`config.mk`:
```
export PLATFORM = asap7
export DESIGN_NAME = vector_mem_sequencer_flat
export DESIGN_NICKNAME = d
export VERILOG_FILES = /design/src/rtl/vector_mem_sequencer_pkg.sv /design/src/rtl/vector_mem_sequencer_if.sv /design/src/rtl/vector_mem_sequencer.sv /design/src/flat_wrapper.sv
export SDC_FILE = /design/constraint.sdc
export NUM_CORES = 1
export LEC_CHECK = 0
export BUFFER_PORTS_ARGS = -buffer_cell BUFx2_ASAP7_75t_R
export CORE_MARGIN = 1.5
export CORE_UTILIZATION = 45
export CORNER = BC
export CTS_BUF_LIST = BUFx2_ASAP7_75t_R
export CTS_CLUSTER_SIZE = 14
export DETAILED_ROUTE_END_ITERATION = 10
export GPL_TIMING_DRIVEN = 0
export PLACE_DENSITY = 0.7
export SLEW_MARGIN = 20
export SYNTH_ARGS = -nofsm -noshare
export SYNTH_HDL_FRONTEND = slang
export SYNTH_SLANG_ARGS = --single-unit
```
`constraint.sdc`:
```
# times in ps, capacitances in fF
create_clock -name clk -period 395 [get_ports clk]
set_input_delay 19.75 -clock clk [delete_from_list [all_inputs] [get_ports clk]]
set_output_delay 19.75 -clock clk [all_outputs]
set_load 5 [all_outputs]
```
`src/rtl/vector_mem_sequencer_pkg.sv`:
```
// Shared types for the vector memory sequencer and the vector load/store unit.
package vec_mem_pkg;

  localparam int LANES  = 4;
  localparam int DATA_W = 32;

  // One 32-bit word per lane; element [0] is lane 0.
  typedef logic [0:LANES-1][DATA_W-1:0] lane_vec_t;

  // Sequencer phases: wait for request, issue four lane accesses,
  // catch the last read word, hold the response.
  typedef enum logic [1:0] {
    IDLE  = 2'd0,
    ISSUE = 2'd1,
    DRAIN = 2'd2,
    RESP  = 2'd3
  } state_t;

endpackage

```
`src/rtl/vector_mem_sequencer_if.sv`:
```
// Request, response and memory-port bundle for the vector memory sequencer.
//
// Handshake rules: a request transfers on a rising edge where req_valid and
// req_ready are both 1; a response transfers on a rising edge where
// resp_valid and resp_ready are both 1. Once resp_valid is 1, resp_valid and
// resp_rdata hold until that transfer. The memory port has no handshake:
// mem_en strobes one access per cycle and read data returns on mem_rdata
// exactly one cycle after a read strobe.
interface vector_mem_sequencer_if
  import vec_mem_pkg::*;
#(
  parameter int MEM_ADDR_W = 10
);

  logic                  req_valid;
  logic                  req_ready;
  logic                  req_we;
  logic [31:0]           req_base;
  lane_vec_t             req_wdata;

  logic                  resp_valid;
  logic                  resp_ready;
  lane_vec_t             resp_rdata;

  logic                  mem_en;
  logic                  mem_we;
  logic [MEM_ADDR_W-1:0] mem_addr;
  logic [31:0]           mem_wdata;
  logic [31:0]           mem_rdata;

  // Requester plus memory side.
  modport master (
    output req_valid, req_we, req_base, req_wdata, resp_ready, mem_rdata,
    input  req_ready, resp_valid, resp_rdata, mem_en, mem_we, mem_addr, mem_wdata
  );

  // Sequencer side.
  modport slave (
    input  req_valid, req_we, req_base, req_wdata, resp_ready, mem_rdata,
    output req_ready, resp_valid, resp_rdata, mem_en, mem_we, mem_addr, mem_wdata
  );

endinterface

```
`src/rtl/vector_mem_sequencer.sv`:
```
// Vector memory sequencer: turns one 4-lane load/store request into four
// consecutive single-word memory accesses and returns one vector response.
module vector_mem_sequencer
  import vec_mem_pkg::*;
#(
  parameter int MEM_ADDR_W = 10
) (
  input  logic                    clk,
  input  logic                    rst_n,
  vector_mem_sequencer_if.slave   bus,
  output state_t                  state_dbg
);

  state_t    state;
  logic [1:0] lane;
  logic      we_q;
  logic [31:0] base_q;
  lane_vec_t wdata_q;

  // Address and store data follow the lane counter; with reset values of
  // zero they also read zero while in reset. Wrap past all-ones is silent.
  assign bus.mem_addr  = MEM_ADDR_W'(base_q + 32'(lane));
  assign bus.mem_wdata = wdata_q[lane];
  assign state_dbg     = state;

  // Sequencer FSM with registered handshake, strobe and gather outputs.
  always_ff @(posedge clk or negedge rst_n) begin
    if (!rst_n) begin
      state          <= IDLE;
      lane           <= 2'd0;
      we_q           <= 1'b0;
      base_q         <= 32'd0;
      wdata_q        <= '0;
      bus.req_ready  <= 1'b0;
      bus.resp_valid <= 1'b0;
      bus.resp_rdata <= '0;
      bus.mem_en     <= 1'b0;
      bus.mem_we     <= 1'b0;
    end else begin
      case (state)
        IDLE: begin
          if (bus.req_valid && bus.req_ready) begin
            // Snapshot the whole request so later req_* changes are ignored.
            we_q           <= bus.req_we;
            base_q         <= bus.req_base;
            wdata_q        <= bus.req_wdata;
            lane           <= 2'd0;
            bus.req_ready  <= 1'b0;
            bus.resp_rdata <= '0;
            bus.mem_en     <= 1'b1;
            bus.mem_we     <= bus.req_we;
            state          <= ISSUE;
          end else begin
            bus.req_ready <= 1'b1;
          end
        end

        ISSUE: begin
          // Read data for the previous lane arrives one cycle after its strobe.
          if (!we_q && (lane != 2'd0)) begin
            bus.resp_rdata[lane - 2'd1] <= bus.mem_rdata;
          end
          if (lane == 2'd3) begin
            bus.mem_en <= 1'b0;
            bus.mem_we <= 1'b0;
            if (we_q) begin
              bus.resp_valid <= 1'b1;
              state          <= RESP;
            end else begin
              state <= DRAIN;
            end
          end else begin
            lane <= lane + 2'd1;
          end
        end

        DRAIN: begin
          bus.resp_rdata[3] <= bus.mem_rdata;
          bus.resp_valid    <= 1'b1;
          state             <= RESP;
        end

        RESP: begin
          // Ready comes back one cycle after the response is taken.
          if (bus.resp_ready) begin
            bus.resp_valid <= 1'b0;
            bus.req_ready  <= 1'b1;
            state          <= IDLE;
          end
        end

        default: state <= IDLE;
      endcase
    end
  end

endmodule

```
`src/flat_wrapper.sv`:
```
// flat-port wrapper written by rule: the top's interface ports become plain ports
module vector_mem_sequencer_flat import vec_mem_pkg::*;
#(
  parameter int MEM_ADDR_W = 10
)
  (clk, rst_n, state_dbg, bus_req_valid, bus_req_we, bus_req_base, bus_req_wdata, bus_resp_ready, bus_mem_rdata, bus_req_ready, bus_resp_valid, bus_resp_rdata, bus_mem_en, bus_mem_we, bus_mem_addr, bus_mem_wdata);
  vector_mem_sequencer_if #(.MEM_ADDR_W(MEM_ADDR_W)) bus_i ();
  input  logic clk;
  input  logic rst_n;
  output state_t state_dbg;
  input wire logic [$bits(bus_i.req_valid)-1:0] bus_req_valid;
  input wire logic [$bits(bus_i.req_we)-1:0] bus_req_we;
  input wire logic [$bits(bus_i.req_base)-1:0] bus_req_base;
  input wire logic [$bits(bus_i.req_wdata)-1:0] bus_req_wdata;
  input wire logic [$bits(bus_i.resp_ready)-1:0] bus_resp_ready;
  input wire logic [$bits(bus_i.mem_rdata)-1:0] bus_mem_rdata;
  output wire logic [$bits(bus_i.req_ready)-1:0] bus_req_ready;
  output wire logic [$bits(bus_i.resp_valid)-1:0] bus_resp_valid;
  output wire logic [$bits(bus_i.resp_rdata)-1:0] bus_resp_rdata;
  output wire logic [$bits(bus_i.mem_en)-1:0] bus_mem_en;
  output wire logic [$bits(bus_i.mem_we)-1:0] bus_mem_we;
  output wire logic [$bits(bus_i.mem_addr)-1:0] bus_mem_addr;
  output wire logic [$bits(bus_i.mem_wdata)-1:0] bus_mem_wdata;
  assign bus_i.req_valid = bus_req_valid;
  assign bus_i.req_we = bus_req_we;
  assign bus_i.req_base = bus_req_base;
  assign bus_i.req_wdata = bus_req_wdata;
  assign bus_i.resp_ready = bus_resp_ready;
  assign bus_i.mem_rdata = bus_mem_rdata;
  assign bus_req_ready = bus_i.req_ready;
  assign bus_resp_valid = bus_i.resp_valid;
  assign bus_resp_rdata = bus_i.resp_rdata;
  assign bus_mem_en = bus_i.mem_en;
  assign bus_mem_we = bus_i.mem_we;
  assign bus_mem_addr = bus_i.mem_addr;
  assign bus_mem_wdata = bus_i.mem_wdata;
  vector_mem_sequencer #(.MEM_ADDR_W(MEM_ADDR_W)) u_core (.clk(clk), .rst_n(rst_n), .bus(bus_i), .state_dbg(state_dbg));
endmodule
```
# ---- Word-level counts from Yosys, hierarchy flattened
# Cells that the tools add are included.
dict set report op_classes {
  addsub 3
  reduce_logical 18
  n_bitwise 2
  order_cmp 3
  n_mux 30
  n_eq_ne 10
}
# operator count
set ops {}
lappend ops {{128-bit 2-to-1 mux} 2}
lappend ops {{96-bit case mux with 2 select lines} 1}
lappend ops {{128-bit bitwise mux} 1}
lappend ops {{32-bit 2-to-1 mux} 3}
lappend ops {{32-bit case mux with 3 select lines} 1}
lappend ops {{32-bit binary-select mux with 2-bit select} 1}
lappend ops {{32-bit demux with 2-bit select} 1}
lappend ops {{3-bit AND reduction} 5}
lappend ops {{10-bit by 2-bit adder with 10-bit output} 1}
lappend ops {{2-bit 2-to-1 mux} 5}
lappend ops {{1-bit 2-to-1 mux} 9}
lappend ops {{2-bit by 1-bit != test with 1-bit output, second input constant} 4}
lappend ops {{2-bit case mux with 4 select lines} 1}
lappend ops {{2-bit equality test, second input constant} 3}
lappend ops {{3-bit >= comparator, second input constant} 2}
lappend ops {{2-bit NOT with 3-bit output} 2}
lappend ops {{1-bit case mux with 2 select lines} 3}
lappend ops {{2-bit nonzero test} 3}
lappend ops {{3-bit nonzero test} 2}
lappend ops {{2-bit != test, second input constant} 2}
lappend ops {{2-bit case mux with 2 select lines} 1}
lappend ops {{2-bit AND reduction} 2}
lappend ops {{4-bit AND reduction} 1}
lappend ops {{1-bit logical AND} 3}
lappend ops {{other kinds (7)} 7}
dict set report totals {
  inputBits 197
  regBits 275
  wordCells 82
  output_inout_bits 176
}

# ---- Depth between registers and ports, before layout
# Gate-level depths: netlist of run 1.
dict set report depth {
  ltp_word 9
  mapped_depth 9
  ltp_nobuf 6
}

# ---- Worst setup path before layout of run 1
# OpenSTA, ideal clock, no wires.
dict set report synth_path {
  kind {flip-flop to output port}
  from {register u_core.lane[0]}
  to {output port bus_mem_addr[9]}
  path_stages_with_launch 10
  arrival_ps 273.5
  slack_ps 101.7
  n_path_buf 3
  required_ps 375.2
  path_cell_list {DFFASRHQNx1 -> BUFx2 -> BUFx2 -> BUFx2 -> NOR2x1 -> FAx1 -> OR4x1 -> OR4x1 -> OR2x2 -> XOR2x2}
}
dict set report synth_between {
  elab_chain_cells 1
}
# item line
set synth_lines {}
lappend synth_lines {{start: declaration} vector_mem_sequencer.sv:15} ;# logic [1:0] lane;
lappend synth_lines {{start signal: assignment} vector_mem_sequencer.sv:73} ;# lane <= lane + 2'd1;
lappend synth_lines {{10-bit by 2-bit adder with 10-bit output} vector_mem_sequencer.sv:22} ;# assign bus.mem_addr = MEM_ADDR_W'(base_q + 32'(lane));
lappend synth_lines {{end: declaration} flat_wrapper.sv:22} ;# output wire logic [$bits(bus_i.mem_addr)-1:0] bus_mem_addr;
# No other way between the ends.

# ---- Final worst setup path of run 1
# Ends and elaborated chain as after synthesis.

==> impl_metrics.tcl, run 1 <==
set metrics [dict create \
    status "finished clean" \
    r2r_cells 8 \
    reg2reg_slack_ps 155 \
    coreArea_um2 423 \
    ant_nets 0 \
    drt_iter0_drc 374 \
    synth_xor_xnor_area_share_pct 0.584 \
    cts_sinks 275 \
    cts_tree "built" \
    p_leak_nw 145 \
    synth_comb_area_leader "compound AO/OA/AOI/OAI gates" \
    whs_ps 8.98 \
    arrival_ps 352 \
    dp_hpwl_um 4130 \
    fp.dieArea_um2 561 \
    end_kind "output pin" \
    ys_seq_elements 275 \
    via_per_inst 6.58 \
    reg2reg_from "u_core.lane[0]$_DFFE_PN0P_" \
    synth_cell_type_count 27 \
    holdPathEnd "u_core.bus.resp_rdata[72]$_DFFE_PN0P_" \
    synth_top_area_share_pct 54.2 \
    yosysWarnings 1 \
    final_common_cell "BUFx2" \
    start_util_pct 45.4 \
    synthesis.area_um2 192 \
    gp_congestion 0.572 \
    final_cell_mix "BUFx2 (1,267), DFFASRHQNx1 (275), TIEHIx1 (275), AO21x1 (209), INVx1 (201)" \
    die_h_um 23.7 \
    maxCapViolCount 0 \
    cp_data_required_time_ps 375 \
    relSlewSlack_pct 32.4 \
    stdcell_area_um2 299 \
    r2r_end "u_core.bus.resp_rdata[83]$_DFFE_PN0P_" \
    synthAdderAreaFrac_pct 0.106 \
    numCtsBuffers 48 \
    wl_per_cell_um 2.31 \
    min_from "bus_mem_rdata[8]" \
    worst_clock_skew_ps 6.90 \
    avgSynthCellArea_um2 0.149 \
    power.total_mw 6.84 \
    synth.area.top_cells "DFFASRHQNx1 (54%), AO21x1 (9.5%), OAI21x1 (6.0%), OA21x2 (5.1%), NOR2x1 (4.9%)" \
    wl_um 6800 \
    vdd_drop_max_v 0.00797 \
    area_delta_synth_final_pct 55.6 \
    hold_depth 6 \
    path_clk_slew_ps 19 \
    h-tree-depth 2 \
    clkLatencyLatePin_ps 76 \
    drive_gt1_share_pct 55.1 \
    placedInstanceArea_um2 235 \
    port_buffers 350 \
    grt_overflow 0 \
    cts-root-buf "BUFx2" \
    power_density_nw_per_um2 22800 \
    ctsResizeCount 0 \
    hold_class "primary input to flip-flop" \
    antennaDiodeCount 0 \
    io_pins 373 \
    syn_inst 1288 \
    crit_type "flip-flop to output pin" \
    setup_viol 0 \
    grt_use_total_pct 12.5 \
    rsz0062_at_grt "false" \
    grt_pass1_vias 15900 \
    synthSimpleGateAreaFrac_pct 10.5 \
    nets 2969 \
    fin_crit_sh_pct 94.1 \
    cts.path.max_buffers 3 \
    grt_max_degree 94 \
    drv_slew 0 \
    tightest_slew_ps 216 \
    clock.fmax_mhz 2690 \
    drc_errors 0 \
    drtPass1Iterations 5 \
    die_w_um 23.7 \
    ys_seq_area_share_pct 54.2 \
    grt_pass1_wl_um 8870 \
    vias 19400 \
    synth-compound-area-share_pct 24.9 \
    cp-start-kind "flip-flop" \
    hold_violations 0 \
    critPathMaxFanout 28 \
    synth_largest_area_cell "DFFASRHQNx1" \
    rows 76 \
    finalCriticalPeriod_ps 372 \
]
[through the flow]
step / util (%) / std cells / TNS [ps] / worst slack, ps
after global routing: 70.7 / 2946 / 0 / 4.67
after detailed placement: 55.6 / 2067 / 0 / 61.5
after floorplan: - / 1562 / 0 / 102
final: 70.7 / 2946 / 0 / 23.3
after global placement: 55.4 / 2064 / -32.2 / -2.55
after CTS: 64.2 / 2568 / 0 / 8.99
[cell type report]
cell class,instances,area (um2)
Multi-Input combinational cell,712,69.4
Fill cell,1843,124
Tie cell,275,12.0
Tap cell,152,4.43
Inverter,204,8.97
Timing Repair Buffer,1162,85.6
Buffer,93,9.51
Clock inverter,5,0.306
Sequential cell,275,104
Clock buffer,68,4.96
[worst max-delay path, cell delays in order (launching register included)]
cell and delay [ps]:
DFFASRHQNx1 43, BUFx2 45, NOR2x1 19, FAx1 28, OR4x1 42, OR4x1 34, OR2x2 20, XOR2x2 23
BUFx2 19
[layer usage]
metal,vias to the layer above,track usage (%),wire length (um)
M7,-,0,0
M6,0,0,1
M5,2,3.58,319
M4,317,5.52,1080
M3,1985,25.5,3380
M2,10200,26.5,2010
M1,6867,-,-
[timing repair]
item                                    CTS  global route
setup buffers                             0             1
endpoints found under the setup margin    2             1
hold endpoints to repair                474           141
pin swaps                                 0             1
cloned                                    0             0
hold buffers                            430           378
[how the worst max path moves through the flow]
stage | start | endpoint | slack, ps | cells past startpoint
2_1_floorplan | u_core.lane[0]$_DFFE_PN0P_ | bus_mem_addr[9] | 102 | 9
4_1_cts | u_core.lane[1]$_DFFE_PN0P_ | bus_mem_addr[9] | 9 | 9
3_3_place_gp | rst_n | u_core.bus.resp_rdata[24]$_DFFE_PN0P_ | -3 | 1
3_5_place_dp | u_core.lane[0]$_DFFE_PN0P_ | bus_mem_addr[9] | 61 | 10
6_report | u_core.lane[0]$_DFFE_PN0P_ | bus_mem_addr[9] | 23 | 8
5_1_grt | u_core.lane[0]$_DFFE_PN0P_ | bus_mem_addr[9] | 5 | 8
[state kept, by name (all words and copies together) (netlist names)]
name	cells
u_core.base_q	10
u_core.bus.resp_rdata	128
u_core.bus.mem_we	1
u_core.lane	2
u_core.bus.req_ready	1
u_core.we_q	1
u_core.bus.resp_valid	1
u_core.wdata_q	128
u_core.bus.mem_en	1
u_core.state_dbg	2
[logic make-up after synthesis]
logic type | count (synthesis)
buffers and inverters | 300
adder cells (fa/ha/maj) | 1
flip-flops | 275
other | 1
AND/OR/NAND/NOR | 230
AO/OA/AOI/OAI | 474
XOR/XNOR | 7
[report_power, final]
part	switching [mW]	internal [mW]
Combinational	2.12	1.98
Sequential	0.359	1.76
Clock	0.388	0.228
Total	2.86	3.97
[synthesized netlist by cell type, drive strengths merged]
cell       count
DFFASRHQN    275
OA211         33
OAI21         99
FA             1
INV          204
AO221          1
NOR2         107
OA21          97
OR3            5
AND2          69
OR2            3
NAND2         38
AOI211         1
AND4           1
AO21         209
AO32          33
TIEHI          1
OR4            4
AND3           3
XOR2           7
AOI21          1
BUF           96
Note: power is estimated with default switching activity, not from simulation.
==> inputs of run 2 (changes only) <==
--- a/config.mk
+++ b/config.mk
@@ -6,4 +6,5 @@
 export NUM_CORES = 1
 export LEC_CHECK = 0
+export ABC_AREA = 1
 export BUFFER_PORTS_ARGS = -buffer_cell BUFx2_ASAP7_75t_R
 export CORE_MARGIN = 1.5
==> constraint.sdc (replaced) <==
# times in ps, capacitances in fF
create_clock -name clk -period 395 [get_ports clk]
set_input_delay 79 -clock clk [delete_from_list [all_inputs] [get_ports clk]]
set_output_delay 79 -clock clk [all_outputs]
set_load 5 [all_outputs]
==> run 2 against run 1 <==
  * Setup slack worse by 4.3 ps
  * Clock skew hardly changed
  * Die area rose by 1.9%
  * Sequential share of layout area up 7.9 points
  * Via count is 24% lower
  * Wire length down 20%
  * Hold slack improved by 3.4 ps
  * Synthesized cell count fell by 1.6%
  * Clock-buffer cell count down 6
  * Critical endpoint is now bus_mem_wdata[17]
==> impl_metrics.tcl, run 2 <==
set metrics [dict create \
    wl_um 5420 \
    critPathMaxFanout 10 \
    h-tree-depth 2 \
    dp_hpwl_um 4190 \
    fin_ws_ps 19.0 \
    cp_data_required_time_ps 316 \
    synth_xor_xnor_area_share_pct 0.653 \
    wl_per_cell_um 2.56 \
    hold_class "primary input to asynchronous set/reset pin" \
    synthAdderAreaFrac_pct 0.104 \
    grt_max_degree 103 \
    numCtsBuffers 47 \
    arrival_ps 297 \
    grt_overflow 0 \
    synth_cell_type_count 27 \
    syn_inst 1267 \
    final_common_cell "BUFx2" \
    utilization_pct 57.1 \
    drive_gt1_share_pct 30.3 \
    die_w_um 23.9 \
    async_flop_share_pct 100 \
    drc_errors 0 \
    grt_pass1_wl_um 8000 \
    clkLatencyLatePin_ps 75 \
    place_inst 2045 \
    finalCriticalPeriod_ps 376 \
    synthSimpleGateAreaFrac_pct 13.3 \
    start_util_pct 45.9 \
    power_density_nw_per_um2 25100 \
    synth_comb_area_leader "compound AO/OA/AOI/OAI gates" \
    stdcell_count 2114 \
    cts_sinks 275 \
    tightest_slew_ps 201 \
    reg2reg_from "u_core.state_dbg[1]$_DFFE_PN0P_" \
    io_pins 373 \
    antennaDiodeCount 0 \
    r2r_cells 8 \
    status "finished clean" \
    drv_slew 0 \
    cts-root-buf "BUFx2" \
    power.total_mw 6.12 \
    drt_iter0_drc 262 \
    avgSynthCellArea_um2 0.155 \
    r2r_end "u_core.wdata_q[69]$_DFFE_PN0P_" \
    synth.most_common_cell "DFFASRHQNx1" \
    port_buffers 350 \
    yosys_most_used_dff "DFFASRHQNx1" \
    fin_crit_sh_pct 95.2 \
    nets 2140 \
    synthesis.area_um2 197 \
    grt_pass1_vias 13600 \
    setup_viol 0 \
    ant_nets 0 \
    crit_type "flip-flop to output pin" \
    p_leak_nw 107 \
    reg_top3 "u_core.bus.resp_rdata: 128 flops, u_core.wdata_q: 128 flops, u_core.base_q: 10 flops" \
    coreArea_um2 428 \
    fp.dieArea_um2 571 \
    hold_violations 0 \
    rsz0062_at_grt "false" \
    slowest_delay_ps 40 \
    vdd_drop_max_v 0.00749 \
    gp_congestion 0.567 \
    crit_path_frequent_cell "BUFx2" \
    reg2reg_slack_ps 148 \
    vias 14700 \
    die_h_um 23.9 \
    drtPass1Iterations 4 \
    post-cts-setup-buffers 0 \
    end_kind "output pin" \
    synth.cells.most_frequent "DFFASRHQNx1 (275), OAI21x1 (194), NOR2x1 (181), INVx1 (178), AO21x1 (145)" \
    fill_cells 2332 \
    area_delta_synth_final_pct 24.2 \
    setup_tns_ps 0 \
    yosysWarnings 1 \
    via_per_inst 6.95 \
    path_clk_slew_ps 18 \
    synth.area.top_cells "DFFASRHQNx1 (53%), OAI21x1 (12%), NOR2x1 (8.1%), AO21x1 (6.5%), OA22x2 (4.7%)" \
    cp_slowest_cell "DFFASRHQNx1" \
    final_cell_mix "BUFx2 (485), DFFASRHQNx1 (275), TIEHIx1 (275), OAI21x1 (194), NOR2x1 (181)" \
    rows 76 \
    ys_seq_elements 275 \
    post-place-ws_ps 93.2 \
    synth_largest_area_cell "DFFASRHQNx1" \
    cts.path.max_buffers 3 \
    cp_cell_sequence "BUFx2 -> INVx1 -> NOR2x1 -> INVx1 -> BUFx2 -> OA22x2 -> NAND2x1 -> BUFx2" \
    cp-start-kind "flip-flop" \
    synth-compound-area-share_pct 25.3 \
    relSlewSlack_pct 37.3 \
    synth_top_area_share_pct 53.0 \
    worst_clock_skew_ps 6.94 \
    clock.fmax_mhz 2660 \
    maxCapViolCount 0 \
    grt_use_total_pct 11.3 \
    cts_tree "built" \
    ys_seq_area_share_pct 53.0 \
]
-- run 2: changes by cell type after synthesis, moves of 33 or more --
| cell | delta |
|---|---|
| AO21x1 | -64 |
| OA22x2 | +64 |
| OAI21x1 | +95 |
| OA21x2 | -94 |
| NAND3x1 | +33 |
| OA211x2 | -33 |
| NOR2x1 | +74 |
| AND2x2 | -67 |
-- run 2: routing by layer --
metal / GRT usage, % / vias to the layer above / routed length (um)
M3: 22.6 / 1224 / 2550
M5: 3.99 / 0 / 326
M1: - / 5203 / -
M2: 24.4 / 7972 / 1740
M6: 0 / 0 / 0
M7: 0 / - / 0
M4: 4.75 / 283 / 800
-- run 2: kinds of logic (layout without fill, tap and decap cells) --
group,count (synthesis),count (layout)
AND/OR/NAND/NOR,269,269
other,1,275
XOR/XNOR,8,8
adder cells (fa/ha/maj),1,1
buffers and inverters,270,691
flip-flops,275,275
AO/OA/AOI/OAI,443,443
-- run 2: final cells by class --
class	instances	area (um2)	share of cell area (%)
Timing Repair Buffer	352	26.3	10.8
Sequential cell	275	104	42.7
Clock buffer	62	4.52	1.85
Clock inverter	7	0.408	0.167
Tap cell	152	4.43	1.82
Buffer	90	7.00	2.87
Inverter	180	7.95	3.25
Tie cell	275	12.0	4.93
Multi-Input combinational cell	721	77.3	31.7
-- run 2: worst max-delay path, delay by kind of cell (launching register included) --
family                 cells  cell delay (ps)
DFF                        1               40
AOI/OAI and AO/OA          1               23
buffers and inverters      5              134
and+or+nand+nor            2               21
-- run 2: how the worst max path moves through the flow --
stage	cells after the start	startpoint	endpoint
global route	8	u_core.lane[0]$_DFFE_PN0P_	bus_mem_wdata[20]
global placement	1	rst_n	u_core.bus.resp_rdata[87]$_DFFE_PN0P_
CTS	7	u_core.lane[1]$_DFFE_PN0P_	bus_mem_wdata[0]
finish	8	u_core.lane[0]$_DFFE_PN0P_	bus_mem_wdata[17]
floorplan	8	u_core.lane[0]$_DFFE_PN0P_	bus_mem_addr[9]
detailed placement	7	u_core.lane[1]$_DFFE_PN0P_	bus_mem_wdata[0]
-- run 2: timing repair --
| action | 4_1_cts | 5_1_grt |
|---|---|---|
| setup endpoints to repair | 0 | 5 |
| hold buffers | 0 | 0 |
| gates resized for setup | 0 | 1 |
-- run 2: power by group --
part           switching (mW)  leakage [nW]  internal [mW]
sequential              0.275          30.4           1.70
combinational            2.26          73.5           1.30
clock                   0.373          2.92          0.210
-- run 2: per-stage QoR --
stage / hold slack (ps) / cell area [um2]
3_5_place_dp: 40.0 / 239
6_report: 12.4 / 244
5_1_grt: 2.61 / 244
4_1_cts: 8.70 / 244
3_3_place_gp: 39.6 / 238
2_1_floorplan: 38.0 / 209
